### src/rtl/barret_pkg.sv
// rtl/barret_pkg.sv - width and constant helpers for the Barrett reducer
package barret_pkg;

  function automatic int clog2(input longint v);
    int     r;
    longint t;
    r = 0;
    t = v - 1;
    while (t > 0) begin
      r++;
      t = t >> 1;
    end
    return r;
  endfunction

  // floor(2^k / q); k can reach 32, so the shift is done in 64 bits
  function automatic longint barret_mu(input longint q, input int k);
    return (longint'(1) << k) / q;
  endfunction

  function automatic int barret_qw(input int q);
    return clog2(longint'(q));
  endfunction

  function automatic int barret_k(input int qw);
    return 2 * qw;
  endfunction

endpackage

### src/rtl/barret_corr.sv
// rtl/barret_corr.sv - two-step conditional subtract, maps r0 in [0, 3Q) to [0, Q)
module barret_corr
  import barret_pkg::*;
#(
  parameter int Q  = 1481,
  parameter int QW = 11
) (
  input  logic [QW+1:0] r0,
  output logic [QW-1:0] r
);

  localparam logic [QW+1:0] QV = (QW+2)'(Q);

  logic [QW+1:0] r1;
  logic [QW+1:0] r2;
  logic          unused_hi;

  always_comb begin
    r1 = r0;
    r2 = r0;
    if (r0 >= QV) r1 = r0 - QV;
    r2 = r1;
    if (r1 >= QV) r2 = r1 - QV;
  end

  assign r         = r2[QW-1:0];
  assign unused_hi = ^r2[QW+1:QW];

endmodule

### src/rtl/barret_reduce_pipe.sv
// rtl/barret_reduce_pipe.sv - 3-stage pipelined Barrett reducer, dout_r = din_a mod Q
module barret_reduce_pipe
  import barret_pkg::*;
#(
  parameter int     Q     = 1481,
  parameter int     QW    = barret_qw(Q),
  parameter int     DW    = 2 * QW - 1,
  parameter int     K     = barret_k(QW),
  parameter longint MU    = barret_mu(longint'(Q), K),
  parameter int     TAG_W = 8
) (
  input  logic             clk,
  input  logic             rst,
  input  logic             in_valid,
  output logic             in_ready,
  input  logic [DW-1:0]    din_a,
  input  logic [TAG_W-1:0] in_tag,
  output logic             out_valid,
  input  logic             out_ready,
  output logic [QW-1:0]    dout_r,
  output logic [TAG_W-1:0] out_tag
);

  localparam int PW = DW + K;
  localparam int SW = DW + 2;
  localparam int RW = QW + 2;

  if ((Q % 2) == 0 || DW > 2 * QW) begin : g_bad_param
    $error("barret_reduce_pipe: Q must be odd and DW <= 2*QW");
  end

  logic             adv;
  logic             ready_en;
  logic             accept;
  logic             v1;
  logic             v2;
  logic [DW-1:0]    x1;
  logic [PW-1:0]    p1;
  logic [TAG_W-1:0] t1;
  logic [RW-1:0]    r0_q;
  logic [TAG_W-1:0] t2;
  logic [PW-1:0]    p_next;
  logic [DW-1:0]    qh;
  logic [SW-1:0]    r0_full;
  logic [QW-1:0]    r2;
  logic             unused_bits;

  // ready_en keeps the input closed until the first edge after reset release
  assign adv      = !out_valid || out_ready;
  assign in_ready = adv && ready_en;
  assign accept   = in_valid && in_ready;

  assign p_next  = PW'(din_a) * PW'(MU);
  assign qh      = p1[PW-1:K];
  // true value lies in [0, 3Q), so the low RW bits of the wrapped difference are exact
  assign r0_full = SW'(x1) - SW'(qh) * SW'(Q);

  assign unused_bits = ^{p1[K-1:0], r0_full[SW-1:RW]};

  barret_corr #(
    .Q  (Q),
    .QW (QW)
  ) u_corr (
    .r0 (r0_q),
    .r  (r2)
  );

  always_ff @(posedge clk or posedge rst) begin
    if (rst) begin
      ready_en  <= 1'b0;
      v1        <= 1'b0;
      v2        <= 1'b0;
      out_valid <= 1'b0;
      x1        <= '0;
      p1        <= '0;
      t1        <= '0;
      r0_q      <= '0;
      t2        <= '0;
      dout_r    <= '0;
      out_tag   <= '0;
    end else begin
      ready_en <= 1'b1;
      if (adv) begin
        v1        <= accept;
        v2        <= v1;
        out_valid <= v2;
        if (accept) begin
          x1 <= din_a;
          p1 <= p_next;
          t1 <= in_tag;
        end
        if (v1) begin
          r0_q <= r0_full[RW-1:0];
          t2   <= t1;
        end
        if (v2) begin
          dout_r  <= r2;
          out_tag <= t2;
        end
      end
    end
  end

endmodule

### config.mk
export PLATFORM = ihp-sg13g2
export DESIGN_NAME = barret_reduce_pipe
export DESIGN_NICKNAME = d
export VERILOG_FILES = /design/src/rtl/barret_pkg.sv /design/src/rtl/barret_corr.sv /design/src/rtl/barret_reduce_pipe.sv
export SDC_FILE = /design/constraint.sdc
export NUM_CORES = 1
export LEC_CHECK = 0
export ABC_AREA = 1
export BUFFER_PORTS_ARGS = -buffer_cell sg13g2_buf_2
export CORE_MARGIN = 20
export CORE_UTILIZATION = 40
export DETAILED_ROUTE_END_ITERATION = 12
export SYNTH_ARGS = -nofsm -noshare
export SYNTH_HDL_FRONTEND = slang
export SYNTH_SLANG_ARGS = --single-unit
### constraint.sdc
create_clock -name clk -period 2 [get_ports clk]
set_input_delay 0.2 -clock clk [delete_from_list [all_inputs] [get_ports clk]]
set_output_delay 0.2 -clock clk [all_outputs]
set_load 0.01 [all_outputs]
==> results of run 1 <==
==> placed cells by master, fill, tap and decap left out, types with 6 or more instances in the layout <==
cell,Yosys,routed
dfrbpq_1,76,71
nor2_1,141,136
nand2_2,48,82
xnor2_1,131,131
a21oi_2,4,24
nor2b_1,27,23
o21ai_1,31,31
nor2_2,5,10
nand3_1,69,69
a22oi_1,8,8
inv_2,5,10
nor3_1,7,6
nand2b_1,35,35
buf_8,14,10
nand2_1,209,175
mux2_1,9,9
inv_1,97,95
buf_1,15,309
and2_1,11,11
buf_2,3,53
a21oi_1,108,88
buf_16,3,18
xor2_1,58,58
==> tightest hold or removal path, delay by kind of cell <==
kind / cells / cell delay, ns
AO/OA/AOI/OAI: 1 / 0.03
buffers and inverters: 1 / 0.05
AND/OR/NAND/NOR: 1 / 0.03
==> final timing paths <==
path	endpoint	cells after the start
max	r0_q[12]	19
min	t1[1]	3
min in group asynchronous	x1[3]	2
max reg2reg	r0_q[12]	19
min reg2reg	t2[6]	2
max in group asynchronous	dout_r[4]	4
==> registers in the layout (all words and copies together), names as in the netlist <==
register / flops
p1: 11
x1: 13
v1: 1
ready_en: 1
r0_q: 13
dout_r: 11
t1: 8
v2: 1
out_tag: 8
out_valid: 1
t2: 8
==> kinds of logic (layout without fill, tap and decap cells) <==
group / after synthesis / after routing / share of synthesized area
other: 1 / 1 / 0.000518
XOR/XNOR: 189 / 189 / 0.196
AO/OA/AOI/OAI: 156 / 156 / 0.105
AND/OR/NAND/NOR: 566 / 566 / 0.331
buffers and inverters: 144 / 499 / 0.0905
flip-flops: 76 / 76 / 0.266
multiplexers: 9 / 9 / 0.0117
==> metal layers <==
metal	GRT usage	vias to the layer above
Metal5	0	-
Metal4	0.00171	2
Metal3	0.0963	98
Metal2	0.158	3105
Metal1	-	4352
==> per-stage QoR <==
step | util | instances | cell area, µm²
detailed placement | 0.461 | 1397 | 15600
CTS | 0.493 | 1455 | 16700
floorplan | - | 1141 | 14000
global placement | 0.461 | 1397 | 15600
global route | 0.515 | 1496 | 17400
finish | 0.515 | 1496 | 17400
==> final cells by class <==
class | count | share of cell area
Timing Repair Buffer | 376 | 0.176
Clock inverter | 4 | 0.00125
Multi-Input combinational cell | 920 | 0.532
Tie cell | 1 | 0.000416
Clock buffer | 17 | 0.0430
Inverter | 102 | 0.0332
Sequential cell | 76 | 0.214
==> timing repair <==
| action | CTS | global route |
|---|---|---|
| pin swaps | 11 | 105 |
| endpoints found under the hold margin | 0 | 0 |
| resized for setup | 9 | 89 |
| endpoints found under the setup margin | 4 | 24 |
| setup buffers | 37 | 48 |
==> metrics.txt, run 1 <==
final worst path period need 2.15 ns; setup TNS -0.394 ns; max-fanout violation count 1; status finished with violations; cell mode on critical path nand2_2; area of the multi-input gates 9280 µm²; Synth top area share 0.266; DP Wirelength 19.6 mm; Critical Path End Type flop; critical path type reg -> reg; gr ovfl total 0; most frequent cell after synthesis nand2_1; Metal2 wire length 14.4 mm; R2R Path Start p1[25]; Syn Area/Cell 12.3 µm²; DRT antenna net count 0; H-tree depth 4; Yosys reg bits 76; WL Metal3 9.68 mm; clk root buf buf_8; Initial DRC Count 229; Fill cells 2095; Worst Setup SP p1[25]; failing checks max-fanout violations, negative setup slack; worst hold path type in -> reg; Final Slew Violations 0; Hold Slack 0.0883 ns; sequential share of the synthesized area 0.266; top cells by count, synth 209 x nand2_1, 141 x nor2_1, 131 x xnor2_1; Yosys top cell by area dfrbpq_1; CTS tree done; RePlAce Congestion 0.502; CP max-delay cell dfrbpq_2; hold buffers post-CTS 0; CP max FO 5; Max transition margin 0.870; clk buf depth 2; register-to-register setup slack -0.15 ns; cell area after synthesis 14000 µm²; RSZ-0062 raised after global routing true; I/O Buffers 53; Die ar. 51600 µm²; CP Launch Type flop; GRT Total Usage 0.0623; hold path start in_tag[1]; Main synth FF type dfrbpq_1; TAP cells 0; first-pass GRT wire length 39.7 mm; routed wire length 24.8 mm; Setup Skew 0.00777 ns; largest net degree at the start of global routing 17; ANT cells 0; DP Worst Slack -0.187 ns; Crit path required time 2.18 ns; Max Cap Viol 0; DRT Pass-1 Iters 6; post-detailed-route wirelength per cell 16.6 µm; Synth Net Count 1174; top post-synthesis cells by area dfrbpq_1 27%, xnor2_1 14%, nand2_1 11%; DRC Markers 0; Final Hold Viols 0; clock sinks 76; Clock Pin Slew Worst Setup and Hold Paths 0.03 ns; Cells after Synth 1141; core area 33900 µm²; Reg area 3730 µm²; Netlist cell types 34; Worst Setup Slack, final -0.150 ns; Via Count 7557; Yosys warning count 1; routed wl Metal4 698 µm; final worst path period share 1.08; Std-Cell Rows 48; crit-path cells buf_1, xnor2_1, nor2_2, o21ai_1, o21ai_1, xnor2_1, xor2_1, xnor2_1, xor2_1, xnor2_1, xor2_1, nand2_2, nand2_2, nand2_2, nand3_1, nand2_2, nand2_2, nand3_1, nand2_1; Area Growth Syn to Fin 24.5%; Initial Utilization 0.414; Post-layout nets 1527; Clock Latency Late Sink 0.29 ns; delay-heaviest family, CP XOR/XNOR gates; # setup viols final 4; clock buffer count from CTS 17; Die Y 227 µm; Max Used Layer Metal5; CP Data Arrival Time 2.33 ns; Max stage delay on crit path 0.22 ns; Via density 5.05; vias in the first global route 7253; Buf/Inv on CP 1; # IOs 54; initial antenna violation count 0; die width 227 µm; share of layout cells above drive strength 1 0.152; fmax 0.465 GHz; worst-margin pin slew 0.327 ns
Power of run 1 is left out: the tool's default activity adds up to more than one toggle a clock period on the data nets, which glitch-free logic cannot reach.
==> run 2: changes to the inputs <==
- clock period: 2 -> 2.36 ns (I/O delays scaled with it)
==> metrics.txt, run 2 (synthesis results as in run 1) <==
status finished with violations; failing checks max-fanout violations; Final Slew Violations 0; area of the multi-input gates 9020 µm²; die width 227 µm; I/O Buffers 53; # setup viols final 0; Clock Pin Slew Worst Setup and Hold Paths 0.03 ns; Post-layout nets 1296; final instance area 15200 µm²; DRT antenna net count 0; Max transition margin 0.891; CP Launch Type flop; DRT Pass-1 Iters 5; Initial Utilization 0.414; # IOs 54; clk root buf buf_8; Max Cap Viol 0; CTS tree done; Top Registers r0_q x13, x1 x13; reg2reg path depth 14; largest net degree at the start of global routing 17; Reg area 3730 µm²; DP Wirelength 18.4 mm; most frequent cells in the layout 208 x nand2_1, 140 x nor2_1, 131 x xnor2_1, 108 x a21oi_1, 101 x inv_1; Std-Cell Rows 48; fmax 0.459 GHz; Via density 5.41; Via Count 6841; Metal2 wire length 12.5 mm; Clock Latency Late Sink 0.29 ns; ANT cells 0; worst-margin pin slew 0.274 ns; clk buf depth 2; Area Growth Syn to Fin 8.81%; Critical Path End Type flop; CP max FO 7; H-tree depth 4; setup TNS 0 ns; Die Y 227 µm; CP Data Arrival Time 2.35 ns; critical path type reg -> reg; WL Metal3 9.32 mm; Fill cells 2155; worst hold path type in -> reg; GRT Total Usage 0.0571; core area 33900 µm²; Setup Skew 0.00817 ns; Crit path required time 2.53 ns; DRC Markers 0; share of layout cells above drive strength 1 0.116; Initial DRC Count 230; Hold Path Cell Cnt 3; TAP cells 0; final worst path period need 2.18 ns; vias in the first global route 6675; max-fanout violation count 1; post-detailed-route wirelength per cell 17.7 µm; final worst path period share 0.923; clock buffer count from CTS 17; post-placement cell count 1219; routed wire length 22.3 mm; RePlAce Congestion 0.504; Die ar. 51600 µm²; Placement Cell Area 14300 µm²; routed wl Metal4 494 µm; Cell Count, Final, Fillers Out 1265; initial antenna violation count 0; Final Hold Viols 0; commonest non-fill, non-tap cell in the layout nand2_1; clock sinks 76; first-pass GRT wire length 36.3 mm; gr ovfl total 0
[run 2: cell count changes in the layout (fill, tap and decap cells not counted), moves of 4 or more]
cell,delta
buf_1,-220
nand2_1,+33
nand2_2,-33
a21oi_1,+20
a21oi_2,-20
buf_8,-9
inv_1,+6
inv_2,-5
nor2_1,+4
nor2_2,-4
nor2b_1,+4
nor2b_2,-4
[run 2: final cells by class]
class | instances | area share
multi-input cells | 920 | 0.592
flip-flops and latches | 76 | 0.245
repair buffers | 145 | 0.0757
clock buffers | 17 | 0.0492
inverters | 102 | 0.0370
clock inverters | 4 | 0.00143
tie cells | 1 | 0.000476
[run 2: path summary, 6_finish.rpt]
path | startpoint | to | slack, ns
max | p1[23] | r0_q[11] | 0.18
min reg2reg | t1[7] | t2[7] | 0.29
max reg2reg | p1[23] | r0_q[11] | 0.18
min in group asynchronous | rst | x1[4] | 0.24
min | in_tag[3] | t1[3] | 0.12
max in group asynchronous | rst | p1[32] | 1.48
[run 2: per-stage QoR]
| stage | setup WS, ns | utilization | hold slack (ns) |
|---|---|---|---|
| 3_5_place_dp | 0.0557 | 0.421 | 0.280 |
| 3_3_place_gp | 0.111 | 0.421 | 0.274 |
| 5_1_grt | -0.0725 | 0.450 | 0.107 |
| 6_report | 0.182 | 0.450 | 0.118 |
| 2_1_floorplan | 0.313 | - | 0.268 |
| 4_1_cts | 0.120 | 0.444 | 0.105 |
[run 2: layer usage]
layer | share of wire | global-route usage | vias to the layer above
Metal3 | 0.42 | 0.0892 | 74
Metal5 | 0 | 0 | -
Metal1 | - | - | 3888
Metal2 | 0.56 | 0.145 | 2879
Metal4 | 0.022 | 0 | 0
[run 2: worst max-delay path, cell delays in order (launching register included)]
cell      delay, ns
dfrbpq_2       0.22
buf_2          0.12
xnor2_1        0.13
xor2_1         0.17
xnor2_1        0.17
xor2_1         0.18
xor2_1         0.16
xnor2_1        0.13
xor2_1         0.16
xnor2_1        0.13
xnor2_1        0.12
or2_1          0.13
nand2_1        0.07
xnor2_1        0.10
a21oi_1        0.06
[run 2: repair_timing]
item | CTS | global route
endpoints found under the setup margin | 0 | 9
resized for setup | 0 | 6
hold buffers | 0 | 0
setup buffers | 0 | 25
Power of run 2 is left out for the same reason.
==> run 3: changes to the inputs <==
- SETUP_SLACK_MARGIN: not set -> 0.2
==> metrics.txt, run 3 (synthesis results as in run 1) <==
DRT Pass-1 Iters 4; Max Cap Viol 0; Clock Latency Late Sink 0.29 ns; # IOs 54; final worst path period share 0.918; setup TNS 0 ns; RePlAce Congestion 0.504; Worst Setup Slack, final 0.194 ns; R2R Path Start p1[22]; Max stage delay on crit path 0.22 ns; worst hold path type in -> reg; Die Y 227 µm; Area Growth Syn to Fin 12.7%; most frequent cells in the layout 196 x nand2_1, 136 x nor2_1, 131 x xnor2_1, 130 x buf_1, 97 x a21oi_1; Fill cells 2124; routed wl Metal4 574 µm; Crit path required time 2.54 ns; Hold Path Cell Cnt 3; Max transition margin 0.894; delay-heaviest family, CP XOR/XNOR gates; Initial DRC Count 205; clk root buf buf_8; CP max-delay cell dfrbpq_2; Final Hold Viols 0; share of layout cells above drive strength 1 0.146; WL Metal3 9.48 mm; I/O Buffers 53; fmax 0.462 GHz; max-fanout violation count 1; Final Slew Violations 0; RSZ-0062 raised after global routing true; clk buf depth 2; DP Worst Slack 0.0557 ns; Std-Cell Rows 48; crit-path cells xor2_1, xor2_1, xor2_1, xor2_1, xor2_1, xnor2_1, xor2_1, xnor2_1, xor2_1, nand2_2, nand3_1, nand2_2, nand2_2, nand3_1, nand2_1; routed wire length 23.4 mm; Die ar. 51600 µm²; TAP cells 0; die width 227 µm; Metal2 wire length 13.3 mm; largest net degree at the start of global routing 17; failing checks max-fanout violations; DRC Markers 0; Initial Utilization 0.414; RR Endpoint r0_q[12]; status finished with violations; Via Count 7031; DP Wirelength 18.4 mm; Buf/Inv on CP 0; initial antenna violation count 0; first-pass GRT wire length 36.7 mm; CP Launch Type flop; hold path start in_tag[3]; clock sinks 76; Critical Path End Type flop; Core Util, Final 0.466; GRT Total Usage 0.0577; ANT cells 0; commonest non-fill, non-tap cell in the layout nand2_1; register-to-register setup slack 0.19 ns; Setup Skew 0.00805 ns; # setup viols final 0; CP max FO 7; Worst Hold Path EP t1[3]; vias in the first global route 6714; Clock Pin Slew Worst Setup and Hold Paths 0.03 ns; reg2reg path depth 15; H-tree depth 4; final worst path period need 2.17 ns; cell mode on critical path xor2_1; critical path type reg -> reg; CTS tree done; Top Registers r0_q x13, x1 x13; clock buffer count from CTS 17; CP Data Arrival Time 2.34 ns; hold buffers post-CTS 0; Post-layout nets 1343; core area 33900 µm²; worst-margin pin slew 0.265 ns; gr ovfl total 0; post-detailed-route wirelength per cell 17.8 µm; DRT antenna net count 0; Via density 5.36
run 3: cell types whose count changed in the layout (fill, tap and decap cells not counted), sizes merged:
cell  delta
buf     +47
run 3: through the flow:
| stage | instance area [µm²] | instances | hold slack (ns) |
|---|---|---|---|
| CTS | 15100 | 1252 | 0.105 |
| finish | 15800 | 1312 | 0.119 |
| global placement | 14300 | 1219 | 0.274 |
| detailed placement | 14300 | 1219 | 0.280 |
| global route | 15800 | 1312 | 0.107 |
| floorplan | 14000 | 1141 | 0.268 |
run 3: cell type report:
cell class | instances | area (µm²) | area share
multi-input combinational | 920 | 9140 | 0.579
inverter | 102 | 581 | 0.0368
clock buffer | 17 | 749 | 0.0475
sequential | 76 | 3740 | 0.237
timing repair buffer | 192 | 1550 | 0.0980
clock inverter | 4 | 21.8 | 0.00138
tie | 1 | 7.26 | 0.000460
run 3: timing repair:
action	in CTS	in global routing
gates resized for setup	3	54
setup buffers	12	60
pin swaps	6	62
setup endpoints to repair	3	17
run 3: per-layer routing:
metal   share of wire  track usage
Metal3           0.41       0.0892
Metal5              0            0
Metal4          0.025     0.000427
Metal2           0.57        0.148
run 3: worst register-to-register path: stages, from the launching register on:
cell	delay (ns)
dfrbpq_2	0.22
xor2_1	0.18
xor2_1	0.19
xor2_1	0.17
xor2_1	0.18
xor2_1	0.18
xnor2_1	0.13
xor2_1	0.16
xnor2_1	0.13
xor2_1	0.16
nand2_2	0.08
nand3_1	0.07
nand2_2	0.05
nand2_2	0.03
nand3_1	0.08
nand2_1	0.04
run 3: worst max-delay path by stage:
stage | startpoint | endpoint | slack, ns | cells past startpoint
floorplan | p1[22] | r0_q[12] | 0.31 | 16
global placement | din_a[5] | p1[29] | 0.11 | 23
detailed placement | din_a[13] | p1[31] | 0.06 | 19
CTS | p1[23] | r0_q[11] | 0.20 | 14
global route | r0_q[2] | dout_r[8] | 0.02 | 22
finish | p1[22] | r0_q[12] | 0.19 | 15
Power of run 3 is left out for the same reason.
